`src/rtl/uart_rx_engine.sv`:
```
// uart_rx_engine: 8N1 UART receiver with start-bit validation, framing-error
// detection, sticky error flags and a show-ahead receive FIFO.
module uart_rx_engine #(
  parameter int unsigned FIFO_DEPTH = 4
) (
  input  logic                         clock,
  input  logic                         reset_n,
  input  logic [15:0]                  clock_divider,
  input  logic                         rx,
  input  logic                         read_en,
  input  logic                         clear_errors,
  output logic [7:0]                   data_out,
  output logic                         data_ready,
  output logic [$clog2(FIFO_DEPTH):0]  fifo_count,
  output logic                         framing_error,
  output logic                         overrun,
  output logic                         busy
);

  localparam int unsigned PTR_W  = $clog2(FIFO_DEPTH);
  localparam int unsigned CNT_W  = PTR_W + 1;
  localparam int unsigned DIV_W  = 16;
  localparam int unsigned BIT_W  = 3;
  localparam int unsigned BYTE_W = 8;

  typedef enum logic [2:0] {
    ST_IDLE,
    ST_START,
    ST_DATA,
    ST_STOP,
    ST_BREAK
  } state_t;

  // Synchronizer and edge-detect history
  logic              rx_meta;
  logic              rxs;
  logic              rxs_prev;

  // Receive state machine
  state_t            state;
  state_t            state_nxt;
  logic [DIV_W-1:0]  div_q;
  logic [DIV_W-1:0]  div_nxt;
  logic [DIV_W-1:0]  cyc_cnt;
  logic [DIV_W-1:0]  cnt_nxt;
  logic [BIT_W-1:0]  bit_cnt;
  logic [BIT_W-1:0]  bit_nxt;
  logic [BYTE_W-1:0] shift_q;
  logic [BYTE_W-1:0] shift_nxt;
  logic [DIV_W-1:0]  target;
  logic              cnt_hit;
  logic              push_req;
  logic              frame_err;

  // FIFO
  logic [BYTE_W-1:0] mem [FIFO_DEPTH];
  logic [PTR_W-1:0]  wr_ptr;
  logic [PTR_W-1:0]  rd_ptr;
  logic [PTR_W-1:0]  wr_nxt;
  logic [PTR_W-1:0]  rd_nxt;
  logic [CNT_W-1:0]  count_nxt;
  logic [BYTE_W-1:0] head_nxt;
  logic              fifo_full;
  logic              do_push;
  logic              do_pop;
  logic              ovr_evt;

  // Two-flop synchronizer on rx, idling high, plus one cycle of history for edge detection
  always_ff @(posedge clock or negedge reset_n) begin
    if (!reset_n) begin
      rx_meta  <= 1'b1;
      rxs      <= 1'b1;
      rxs_prev <= 1'b1;
    end else begin
      rx_meta  <= rx;
      rxs      <= rx_meta;
      rxs_prev <= rxs;
    end
  end

  // Receive FSM state and datapath registers
  always_ff @(posedge clock or negedge reset_n) begin
    if (!reset_n) begin
      state   <= ST_IDLE;
      div_q   <= '0;
      cyc_cnt <= '0;
      bit_cnt <= '0;
      shift_q <= '0;
    end else begin
      state   <= state_nxt;
      div_q   <= div_nxt;
      cyc_cnt <= cnt_nxt;
      bit_cnt <= bit_nxt;
      shift_q <= shift_nxt;
    end
  end

  // Half-bit wait for the start check, full-bit wait otherwise
  always_comb begin
    target  = div_q;
    if (state == ST_START) begin
      target = {1'b0, div_q[DIV_W-1:1]};
    end
    cnt_hit = (cyc_cnt == (target - DIV_W'(1)));
  end

  // Receive FSM next-state: start validation, data shifting, stop check, break wait
  always_comb begin
    state_nxt = state;
    div_nxt   = div_q;
    cnt_nxt   = cyc_cnt;
    bit_nxt   = bit_cnt;
    shift_nxt = shift_q;
    push_req  = 1'b0;
    frame_err = 1'b0;
    case (state)
      ST_IDLE: begin
        if (rxs_prev && !rxs) begin
          div_nxt   = clock_divider;
          cnt_nxt   = '0;
          state_nxt = ST_START;
        end
      end
      ST_START: begin
        if (cnt_hit) begin
          cnt_nxt = '0;
          bit_nxt = '0;
          if (rxs) begin
            state_nxt = ST_IDLE;
          end else begin
            state_nxt = ST_DATA;
          end
        end else begin
          cnt_nxt = cyc_cnt + DIV_W'(1);
        end
      end
      ST_DATA: begin
        if (cnt_hit) begin
          cnt_nxt   = '0;
          shift_nxt = {rxs, shift_q[BYTE_W-1:1]};
          bit_nxt   = bit_cnt + BIT_W'(1);
          if (bit_cnt == BIT_W'(7)) begin
            state_nxt = ST_STOP;
          end
        end else begin
          cnt_nxt = cyc_cnt + DIV_W'(1);
        end
      end
      ST_STOP: begin
        if (cnt_hit) begin
          cnt_nxt = '0;
          if (rxs) begin
            push_req  = 1'b1;
            state_nxt = ST_IDLE;
          end else begin
            frame_err = 1'b1;
            state_nxt = ST_BREAK;
          end
        end else begin
          cnt_nxt = cyc_cnt + DIV_W'(1);
        end
      end
      ST_BREAK: begin
        if (rxs) begin
          state_nxt = ST_IDLE;
        end
      end
      default: begin
        state_nxt = ST_IDLE;
      end
    endcase
  end

  // FIFO control: a pop frees the slot a same-cycle push into a full FIFO needs
  always_comb begin
    fifo_full = (fifo_count == CNT_W'(FIFO_DEPTH));
    do_pop    = read_en && (fifo_count != '0);
    do_push   = push_req && (!fifo_full || do_pop);
    ovr_evt   = push_req && fifo_full && !read_en;
    wr_nxt    = wr_ptr;
    rd_nxt    = rd_ptr;
    count_nxt = fifo_count;
    if (do_push) begin
      wr_nxt = wr_ptr + PTR_W'(1);
    end
    if (do_pop) begin
      rd_nxt = rd_ptr + PTR_W'(1);
    end
    case ({do_push, do_pop})
      2'b10:   count_nxt = fifo_count + CNT_W'(1);
      2'b01:   count_nxt = fifo_count - CNT_W'(1);
      default: count_nxt = fifo_count;
    endcase
  end

  // Next head value, taking the byte being written when it becomes the head
  always_comb begin
    head_nxt = mem[rd_nxt];
    if (count_nxt == '0) begin
      head_nxt = '0;
    end else if (do_push && (wr_ptr == rd_nxt)) begin
      head_nxt = shift_q;
    end
  end

  // FIFO storage
  always_ff @(posedge clock) begin
    if (do_push) begin
      mem[wr_ptr] <= shift_q;
    end
  end

  // FIFO pointers, count and registered head/status outputs
  always_ff @(posedge clock or negedge reset_n) begin
    if (!reset_n) begin
      wr_ptr     <= '0;
      rd_ptr     <= '0;
      fifo_count <= '0;
      data_out   <= '0;
      data_ready <= 1'b0;
      busy       <= 1'b0;
    end else begin
      wr_ptr     <= wr_nxt;
      rd_ptr     <= rd_nxt;
      fifo_count <= count_nxt;
      data_out   <= head_nxt;
      data_ready <= (count_nxt != '0);
      busy       <= (state_nxt != ST_IDLE);
    end
  end

  // Sticky error flags; a new error event wins over a clear in the same cycle
  always_ff @(posedge clock or negedge reset_n) begin
    if (!reset_n) begin
      framing_error <= 1'b0;
      overrun       <= 1'b0;
    end else begin
      if (frame_err) begin
        framing_error <= 1'b1;
      end else if (clear_errors) begin
        framing_error <= 1'b0;
      end
      if (ovr_evt) begin
        overrun <= 1'b1;
      end else if (clear_errors) begin
        overrun <= 1'b0;
      end
    end
  end

endmodule

```
`config.mk`:
```
export PLATFORM = ihp-sg13g2
export DESIGN_NAME = uart_rx_engine
export DESIGN_NICKNAME = d
export VERILOG_FILES = /design/src/rtl/uart_rx_engine.sv
export SDC_FILE = /design/constraint.sdc
export NUM_CORES = 1
export LEC_CHECK = 0
export BUFFER_PORTS_ARGS = -buffer_cell sg13g2_buf_4
export CORE_ASPECT_RATIO = 1.75
export CORE_MARGIN = 24
export CORE_UTILIZATION = 25
export CTS_CLUSTER_SIZE = 7
export DETAILED_ROUTE_END_ITERATION = 16
export PLACE_DENSITY_LB_ADDON = 0.05
export SKIP_LAST_GASP = 1
export SLEW_MARGIN = 40
export SYNTH_ARGS = -nofsm -noshare
export SYNTH_HDL_FRONTEND = slang
export SYNTH_SLANG_ARGS = --single-unit
export TNS_END_PERCENT = 30
```
`constraint.sdc`:
```
create_clock -name clock -period 6.5 [get_ports clock]
set_input_delay 0.325 -clock clock [delete_from_list [all_inputs] [get_ports clock]]
set_output_delay 0.325 -clock clock [all_outputs]
set_load 0.02 [all_outputs]
```
==> reports/qor.yml, run 1 <==
antenna_left: 0
die-area_um2: 66200
syn_area_um2: 10800
cts_tree: "done"
slew_headroom_pct: 62.3
grt_use_total_pct: 5.27
wl_mm: 25.3
drive_gt1_share_pct: 8.62
p_switching_uw: 553
tns_ns: 0
sequentialPowerShare_pct: 47.7
nWellTaps: 0
viasPerCell: 6.77
ys.flop_type: "dfrbpq_1"
drt_iter0_drc: 279
cp_data_arrival_time_ns: 3.19
dr_total_vias: 4790
io_pins: 36
synthDistinctLibCells: 35
start_kind: "register"
wl_per_cell_um: 35.8
hp-class: "in -> reg"
dieHeight_um: 323
nNetsFinal: 719
synth_mux_area_share_pct: 14.4
finish.utilization_pct: 28.4
post-cts-setup-buffer-count: 0
syn_inst: 629
post-route-min-period_ns: 3.01
status: "finished, violations left"
area_growth_pct: 12.6
p_sw_share_pct: 25.9
criticalPathCategory: "reg -> reg"
cap_violations: 0
setup_viol: 0
drc: 0
num-fill-cells: 2886
clock_sinks: 100
synthXorXnorAreaFrac_pct: 2.15
holdBufCountCts: 0
power.share.clock_pct: 27.0
setup.worst_path.end_class: "register"
placementRows: 72
path_clk_slew_ns: 0.03
grt_pass1_vias: 4799
fin_ws_ns: 3.49
ctsHtreeMaxLevel: 4
finalWeightedCongestion: 0.481
period_share_pct: 46.3
cts_made_buffers: 17
internal_power_mw: 1.58
max_slew.worst_pin.slew_ns: 0.945
ys_warn_count: 1
leakage_nw: 1960
antenna_found_initial: 0
die_w_um: 205
power.share.combinational_pct: 25.3
grt_pass1_wl_mm: 37.5
crit_fanout: 8
overflow: 0
initial_core_util_pct: 25.2
io_buffers: 35
p_per_area_nw_per_um2: 176
fmax_mhz: 332
coreArea_um2: 42700
firstDrtPassIters: 4
violations: "fanout limit"
finClkSkew_ns: 0.00809
hpwl_mm: 19.9
pre_cts_ws_ns: 3.40
clock_path_buffers: 2
synth_seq_area_share_pct: 45.4
root_buffer: "buf_8"
rsz0062_at_grt: "false"
antenna_cells: 0
fanout_violations: 1
ir_drop_mv: 1.61
synth.avg_cell_area_um2: 17.1
maxSlewViolCount: 0
hold_viol_final: 0
synth_comb_area_leader: "simple AND/OR/NAND/NOR gates"
grt_max_degree: 17
total_power_mw: 2.13
ctsResizeCount: 0
yosys.area_share.simple_pct: 19.9
synth_seq_cells: 100
synth_compound_area_share_pct: 11.0
required_ns: 6.68
insertion_delay_ns: 0.31
==> kinds of logic (layout without fill, tap and decap cells) <==
family                    after synthesis  count (layout)
AOI/OAI and AO/OA                     114             114
xor gates and xnor gates               16              16
buffers and inverters                 100             148
DFF                                   100             100
muxes                                  77              77
other                                   1              32
and+or+nand+nor                       221             221
==> metrics by stage <==
step                instances  area (µm²)  hold WS [ns]
global placement          679       11300         0.185
floorplan                 660       11000         0.184
global route              708       12100         0.114
detailed placement        679       11300         0.190
finish                    708       12100         0.144
CTS                       708       12100         0.121
==> metal layers <==
layer | track usage [%] | routed length, µm | up-vias
Metal5 | 0 | 27 | -
Metal4 | 0.301 | 1430 | 2
Metal3 | 6.37 | 8660 | 122
Metal2 | 15.5 | 15200 | 2234
Metal1 | - | - | 2432
==> placed cells by master (no fill, tap or decap), types with 24 or more instances in the layout <==
| cell type | n |
|---|---|
| tiehi | 32 |
| a21oi_1 | 26 |
| inv_1 | 51 |
| nor3_1 | 30 |
| buf_1 | 44 |
| o21ai_1 | 47 |
| mux2_1 | 69 |
| nand2_1 | 27 |
| a21o_1 | 24 |
| nand3_1 | 24 |
| buf_4 | 35 |
| dfrbpq_1 | 100 |
==> Yosys cell counts (all sizes together) (9+ instances only) <==
cell      n  area, µm²
nand4    10        109
nand2b   21        191
and2     18        163
a21oi    26        236
nor4     24        305
or2       9       81.6
a221oi   10        145
nor3     31        288
o21ai    47        426
mux2     69       1250
nand3    24        218
nor2b    12        112
inv      40        220
a21o     24        305
nand2    27        196
nor2     20        145
xnor2    13        189
dfrbpq  100       4900
buf      60        533
==> critical path, stage by stage (launching register included) <==
cell      delay, ns
dfrbpq_1       0.26
nor4_2         0.27
nand4_1        0.31
nor4_2         0.29
xnor2_1        0.15
a221oi_1       0.16
nor3_1         0.14
nand4_1        0.31
nor4_2         0.70
mux2_1         0.29
==> flip-flops by register name, indices dropped and copies added, names as in the netlist <==
name,cells
state,3
cyc_cnt,16
rd_ptr,2
overrun,1
shift_q,8
rxs,1
busy,1
bit_cnt,3
data_ready,1
div_q,16
data_out,8
mem,32
fifo_count,3
wr_ptr,2
rx_meta,1
rxs_prev,1
framing_error,1
==> power by group through the flow <==
stage	Clock, mW	Sequential, mW	Combinational (mW)
floorplan	0	0.970	0.451
global placement	0	1.03	0.547
detailed placement	0	1.03	0.548
CTS	0.594	1.02	0.551
global route	0.616	1.03	0.594
finish	0.576	1.02	0.539
==> path summary, 6_finish.rpt <==
kind,slack [ns],from,end,cells past startpoint
worst max register to register,3.49,div_q[3]$_DFFE_PN0P_,mem[0][2]$_DFFE_PP_,9
max in group asynchronous,5.44,reset_n,shift_q[1]$_DFFE_PN0P_,4
worst max-delay path,3.49,div_q[3]$_DFFE_PN0P_,mem[0][2]$_DFFE_PP_,9
min in group asynchronous,0.20,reset_n,div_q[12]$_DFFE_PN0P_,1
worst min register to register,0.19,rx_meta$_DFF_PN1_,rxs$_DFF_PN1_,0
worst min-delay path,0.14,rx,rx_meta$_DFF_PN1_,2
==> cell type report <==
type                    instances  area [µm²]  area share, %
repair buffers                 79         827           6.82
flip-flops and latches        100        4900           40.4
multi-input cells             428        5150           42.4
clock inverters                12        65.3          0.538
clock buffers                  17         749           6.17
tie cells                      32         232           1.91
inverters                      40         220           1.81
Note: power is estimated with default switching activity, not from simulation.
==> inputs of run 2 (changes only) <==
==> constraint.sdc (replaced) <==
create_clock -name clock -period 2.71 [get_ports clock]
set_input_delay 0.1355 -clock clock [delete_from_list [all_inputs] [get_ports clock]]
set_output_delay 0.1355 -clock clock [all_outputs]
set_load 0.02 [all_outputs]
==> reports/qor.yml, run 2 (synthesized netlist as in run 1, its figures left out) <==
hold_viol_final: 0  # unchanged
viasPerCell: 6.55  # -3.2%
placementRows: 72  # unchanged
dr_total_vias: 4950  # +3.3%
antenna_cells: 0  # unchanged
worst_hold_slack_ns: 0.0682  # -0.0753 ns
required_ns: 2.90  # -3.78 ns
nWellTaps: 0  # unchanged
status: "finished, violations left"
root_buffer: "buf_8"
reg.largest.list: "mem (32), cyc_cnt (16), div_q (16)"
rsz0062_at_grt: "false"
total_power_mw: 5.17  # +140%
cap_violations: 0  # unchanged
mostFrequentLayoutCell: "dfrbpq_1"
max_slew.worst_pin.slew_ns: 0.602  # -0.342 ns
violations: "fanout limit"
setup_viol: 0  # unchanged
metal3RoutedLength_mm: 8.76  # +1.1%
grt_max_degree: 17  # unchanged
num-fill-cells: 2860  # -0.90%
path_clk_slew_ns: 0.03  # about the same
layout_common_cells: "dfrbpq_1 (100), mux2_1 (69), buf_1 (52)"
die_w_um: 205  # unchanged
clock_path_buffers: 2  # unchanged
initial_core_util_pct: 25.2  # unchanged
maxSlewViolCount: 0  # unchanged
grt_pass1_wl_mm: 39.2  # +4.6%
period_share_pct: 93.0  # +47 points
coreArea_um2: 42700  # unchanged
slew_headroom_pct: 76.0  # +14 points
setup.worst_path.end_class: "register"
ir_drop_mv: 7.03  # +340%
tns_ns: 0  # unchanged
dp.cells: 706  # +4.0%
fin_cells: 756  # +6.8%
post-route-min-period_ns: 2.52  # -0.491 ns
finalWeightedCongestion: 0.482  # +0.27%
cts_tree: "done"
drc: 0  # unchanged
nNetsFinal: 767  # +6.7%
fanout_violations: 1  # unchanged
largest_reg_flops: 32  # unchanged
hpwl_mm: 20.9  # +5.2%
antenna_found_initial: 0  # unchanged
dr_wl_metal4_um: 916  # -36%
grt_pass1_vias: 5048  # +5.2%
largest_register: "mem"
hp-class: "in -> async"
dieHeight_um: 323  # unchanged
leakage_nw: 1940  # -1.4%
criticalPathCategory: "reg -> reg"
io_buffers: 35  # unchanged
clock_sinks: 100  # unchanged
drt_iter0_drc: 263  # -5.7%
wl_per_cell_um: 34.7  # -3.0%
io_pins: 36  # unchanged
wl_metal2_mm: 16.5  # +8.6%
crit_fanout: 8  # unchanged
wl_mm: 26.2  # +3.5%
grt_use_total_pct: 5.51  # +0.24 points
reg2reg_slack_ns: 0.19  # -3.30 ns
overflow: 0  # unchanged
fmax_mhz: 397  # +19%
cp_data_arrival_time_ns: 2.71  # -0.48 ns
drive_gt1_share_pct: 10.7  # +2.1 points
insertion_delay_ns: 0.31  # about the same
antenna_left: 0  # unchanged
finClkSkew_ns: 0.00889  # +0.000801 ns
p_per_area_nw_per_um2: 406  # +130%
cts_made_buffers: 17  # unchanged
firstDrtPassIters: 4  # unchanged
start_kind: "register"
area_growth_pct: 18.1
ctsHtreeMaxLevel: 4  # unchanged
die-area_um2: 66200  # unchanged
-- run 2: cell count changes in the layout (fill, tap and decap cells not counted), sizes merged --
cell / delta
buf: +30
dlygate4sd3: +18
-- run 2: cell type report --
cell class | count | area [µm²] | area share (%)
clock inverter | 12 | 65.3 | 0.513
sequential | 100 | 4900 | 38.5
timing repair buffer | 127 | 1450 | 11.4
tie | 32 | 232 | 1.82
clock buffer | 17 | 749 | 5.88
multi-input combinational | 428 | 5130 | 40.2
inverter | 40 | 220 | 1.72
-- run 2: metal layers --
layer   track usage [%]  up-vias  share of wire (%)
Metal1                -     2529                  -
Metal2             16.2     2288                 63
Metal3             6.68      123                 33
Metal4            0.241       10                3.5
Metal5                0        -              0.088
-- run 2: path summary, 6_finish.rpt --
check | start | to | depth (start not counted)
min in group clock | read_en | fifo_count[0]$_DFF_PN0_ | 5
min | reset_n | busy$_DFF_PN0_ | 1
max reg2reg | state[2]$_DFF_PN0_ | data_out[7]$_DFF_PN0_ | 14
max | state[2]$_DFF_PN0_ | data_out[7]$_DFF_PN0_ | 14
min reg2reg | rx_meta$_DFF_PN1_ | rxs$_DFF_PN1_ | 0
max in group asynchronous | reset_n | shift_q[4]$_DFFE_PN0P_ | 4
-- run 2: stage by stage --
| stage | area [µm²] | util [%] | worst slack, ns |
|---|---|---|---|
| after floorplan | 11000 | - | 0.587 |
| after global placement | 11600 | 27.1 | 0.185 |
| after detailed placement | 11600 | 27.1 | 0.133 |
| after CTS | 12700 | 29.7 | 0.0815 |
| after global routing | 12700 | 29.8 | 0.00195 |
| final | 12700 | 29.8 | 0.189 |
-- run 2: power breakdown --
group / switching [mW] / internal (mW)
logic: 0.694 / 0.677
clock network: 0.469 / 0.898
registers: 0.183 / 2.24
-- run 2: critical path: stages (launching register included) --
cell and delay [ns]:
dfrbpq_1 0.27, buf_2 0.19, buf_8 0.11, buf_4 0.10
o21ai_1 0.07, a221oi_1 0.21, and4_1 0.20, a21o_1 0.13
and4_1 0.18, nand4_1 0.20, buf_2 0.15, or4_1 0.21
buf_4 0.12, mux2_1 0.15, and2_1 0.08
-- run 2: timing repair --
item	CTS	global route
resized for setup	0	2
setup buffers	0	3
hold buffers	18	0
endpoints found under the setup margin	0	39
endpoints found under the hold margin	19	0
==> inputs of run 3 (changes only) <==
--- a/config.mk
+++ b/config.mk
@@ -5,12 +5,12 @@
 export SDC_FILE = /design/constraint.sdc
 export NUM_CORES = 1
 export LEC_CHECK = 0
-export BUFFER_PORTS_ARGS = -buffer_cell sg13g2_buf_4
 export CORE_ASPECT_RATIO = 1.75
 export CORE_MARGIN = 24
 export CORE_UTILIZATION = 25
 export CTS_CLUSTER_SIZE = 7
 export DETAILED_ROUTE_END_ITERATION = 16
+export DONT_BUFFER_PORTS = 1
 export PLACE_DENSITY_LB_ADDON = 0.05
 export SKIP_LAST_GASP = 1
 export SLEW_MARGIN = 40
==> reports/qor.yml, run 3 (synthesized netlist as in run 1, its figures left out) <==
status: "finished, violations left"
violations: "hold timing, fanout limit"
initial_core_util_pct: 25.2  # unchanged
finish.utilization_pct: 28.7  # -1.1 points
cp_top_family: "simple AND/OR/NAND/NOR gates"
io_buffers: 0  # -100%
slowest_stage: "dfrbpq_1"
antenna_left: 0  # unchanged
io_pins: 36  # unchanged
r2r-end: "data_out[6]$_DFF_PN0_"
wl_mm: 25.7  # -2.1%
fanout_violations: 1  # unchanged
clock_path_buffers: 2  # unchanged
nNetsFinal: 731  # -4.7%
drt_iter0_drc: 297  # +13%
path_buf_inv: 6  # +1
multi_input_area_um2: 5130  # about the same
max_slew.worst_pin.slew_ns: 0.709  # +0.107 ns
seq_area_um2: 4900  # unchanged
fmax_mhz: 394  # -0.65%
rr_worst_depth: 15  # +1
nWellTaps: 0  # unchanged
rsz0062_at_grt: "true"
leakage_nw: 1960  # +1.1%
slew_headroom_pct: 71.7  # -4.2 points
die_w_um: 205  # unchanged
worst_hold_slack_ns: -0.0420  # -0.110 ns
crit_chain: "nor4_2 > nand4_1 > buf_4 > nor4_2 > buf_2 > mux2_1 > a221oi_1 > nor3_1 > nand4_1 > buf_2 > buf_1 > mux2_1 > inv_2 > buf_1 > and2_1"
reg2reg_slack_ns: 0.17  # -0.02 ns
crit_fanout: 8  # unchanged
dieHeight_um: 323  # unchanged
fin_area_um2: 12300  # -3.8%
dp.cells: 659  # -6.7%
cts_made_buffers: 17  # unchanged
largest_reg_flops: 32  # unchanged
post-route-min-period_ns: 2.54  # +0.0165 ns
layout_common_cells: "dfrbpq_1 (100), mux2_1 (69), buf_1 (53)"
largest_register: "mem"
fin_cells: 720  # -4.8%
finClkSkew_ns: 0.00405  # -0.00485 ns
cap_violations: 0  # unchanged
firstDrtPassIters: 4  # unchanged
overflow: 0  # unchanged
wl_per_cell_um: 35.7  # +2.8%
ir_drop_mv: 7.06  # +0.40%
worstSetupStartpoint: "div_q[7]$_DFFE_PN0P_"
grt_pass1_wl_mm: 38.1  # -2.9%
antenna_cells: 0  # unchanged
dr_total_vias: 4871  # -1.6%
cts_tree: "done"
placementRows: 72  # unchanged
tns_ns: 0  # unchanged
num-fill-cells: 2886  # +0.91%
die-area_um2: 66200  # unchanged
maxSlewViolCount: 0  # unchanged
cp_data_arrival_time_ns: 2.73  # +0.02 ns
area_growth_pct: 13.7
insertion_delay_ns: 0.31  # about the same
grt_pass1_vias: 4870  # -3.5%
criticalPathCategory: "reg -> reg"
start_kind: "register"
cp.depth: 15  # +1
postPlaceCellArea_um2: 11000  # -5.2%
cp_slowest_stage_delay_ns: 0.27  # about the same
viasPerCell: 6.77  # +3.3%
required_ns: 2.90  # about the same
path_clk_slew_ns: 0.03  # about the same
finalWeightedCongestion: 0.482  # -0.15%
timing.rr.start: "div_q[7]$_DFFE_PN0P_"
total_power_mw: 5.15  # -0.35%
antenna_found_initial: 0  # unchanged
clock_sinks: 100  # unchanged
hpwl_mm: 19.4  # -7.0%
setup.worst_path.end_class: "register"
period_share_pct: 93.6  # +0.61 points
setup_viol: 0  # unchanged
hp-class: "in -> async"
drc: 0  # unchanged
p_per_area_nw_per_um2: 420  # +3.6%
worstSetupEndpoint: "data_out[6]$_DFF_PN0_"
root_buffer: "buf_8"
coreArea_um2: 42700  # unchanged
mostFrequentLayoutCell: "dfrbpq_1"
grt_max_degree: 50  # +33
drive_gt1_share_pct: 5.83  # -4.9 points
ctsHtreeMaxLevel: 4  # unchanged
hold_viol_final: 42  # +42
grt_use_total_pct: 5.37  # -0.14 points
reg.largest.list: "mem (32), cyc_cnt (16), div_q (16)"
run 3: changes by cell type in the layout (fill, tap and decap cells not counted):
cell           previous run  this run
buf_4                    40         7
buf_2                    14         7
dlygate4sd3_1            18        21
buf_1                    52        53
nor2b_1                  11        10
nor2b_2                   1         2
run 3: final cells by class:
cell class,count,share of cell area [%]
sequential,100,40.0
inverter,40,1.79
tie,32,1.89
multi-input combinational,428,41.8
timing repair buffer,91,7.86
clock inverter,12,0.533
clock buffer,17,6.11
run 3: power by group:
group / switching (mW) / total [mW] / internal (mW)
registers: 0.209 / 2.45 / 2.24
clock network: 0.479 / 1.38 / 0.898
logic: 0.664 / 1.32 / 0.653
run 3: metal layers:
metal   GRT usage (%)  wire length (µm)  up-vias
Metal3           6.83              9160      115
Metal5              0                11        -
Metal1              -                 -     2453
Metal2           15.6             15800     2301
Metal4         0.0535               761        2
run 3: through the flow:
stage / hold slack [ns] / setup WS [ns]
4_1_cts: 0.00858 / 0.00420
3_5_place_dp: 0.191 / 0.0424
3_3_place_gp: 0.188 / 0.0526
6_report: -0.0420 / 0.172
5_1_grt: 0.00770 / -0.0291
2_1_floorplan: 0.184 / 0.587
run 3: how the worst min path moves through the flow:
stage | slack [ns] | depth (start not counted) | startpoint | endpoint
finish | -0.04 | 0 | reset_n | bit_cnt[2]$_DFFE_PN0P_
detailed placement | 0.19 | 1 | rx | rx_meta$_DFF_PN1_
floorplan | 0.18 | 0 | rx_meta$_DFF_PN1_ | rxs$_DFF_PN1_
global route | 0.008 | 0 | reset_n | bit_cnt[2]$_DFFE_PN0P_
CTS | 0.009 | 0 | reset_n | bit_cnt[0]$_DFFE_PN0P_
global placement | 0.19 | 0 | rx_meta$_DFF_PN1_ | rxs$_DFF_PN1_
run 3: what timing repair did:
action,4_1_cts,5_1_grt
resized for setup,0,2
pin swaps,1,5
setup buffers,0,8
hold buffers,20,1
hold endpoints to repair,40,1
endpoints found under the setup margin,2,60
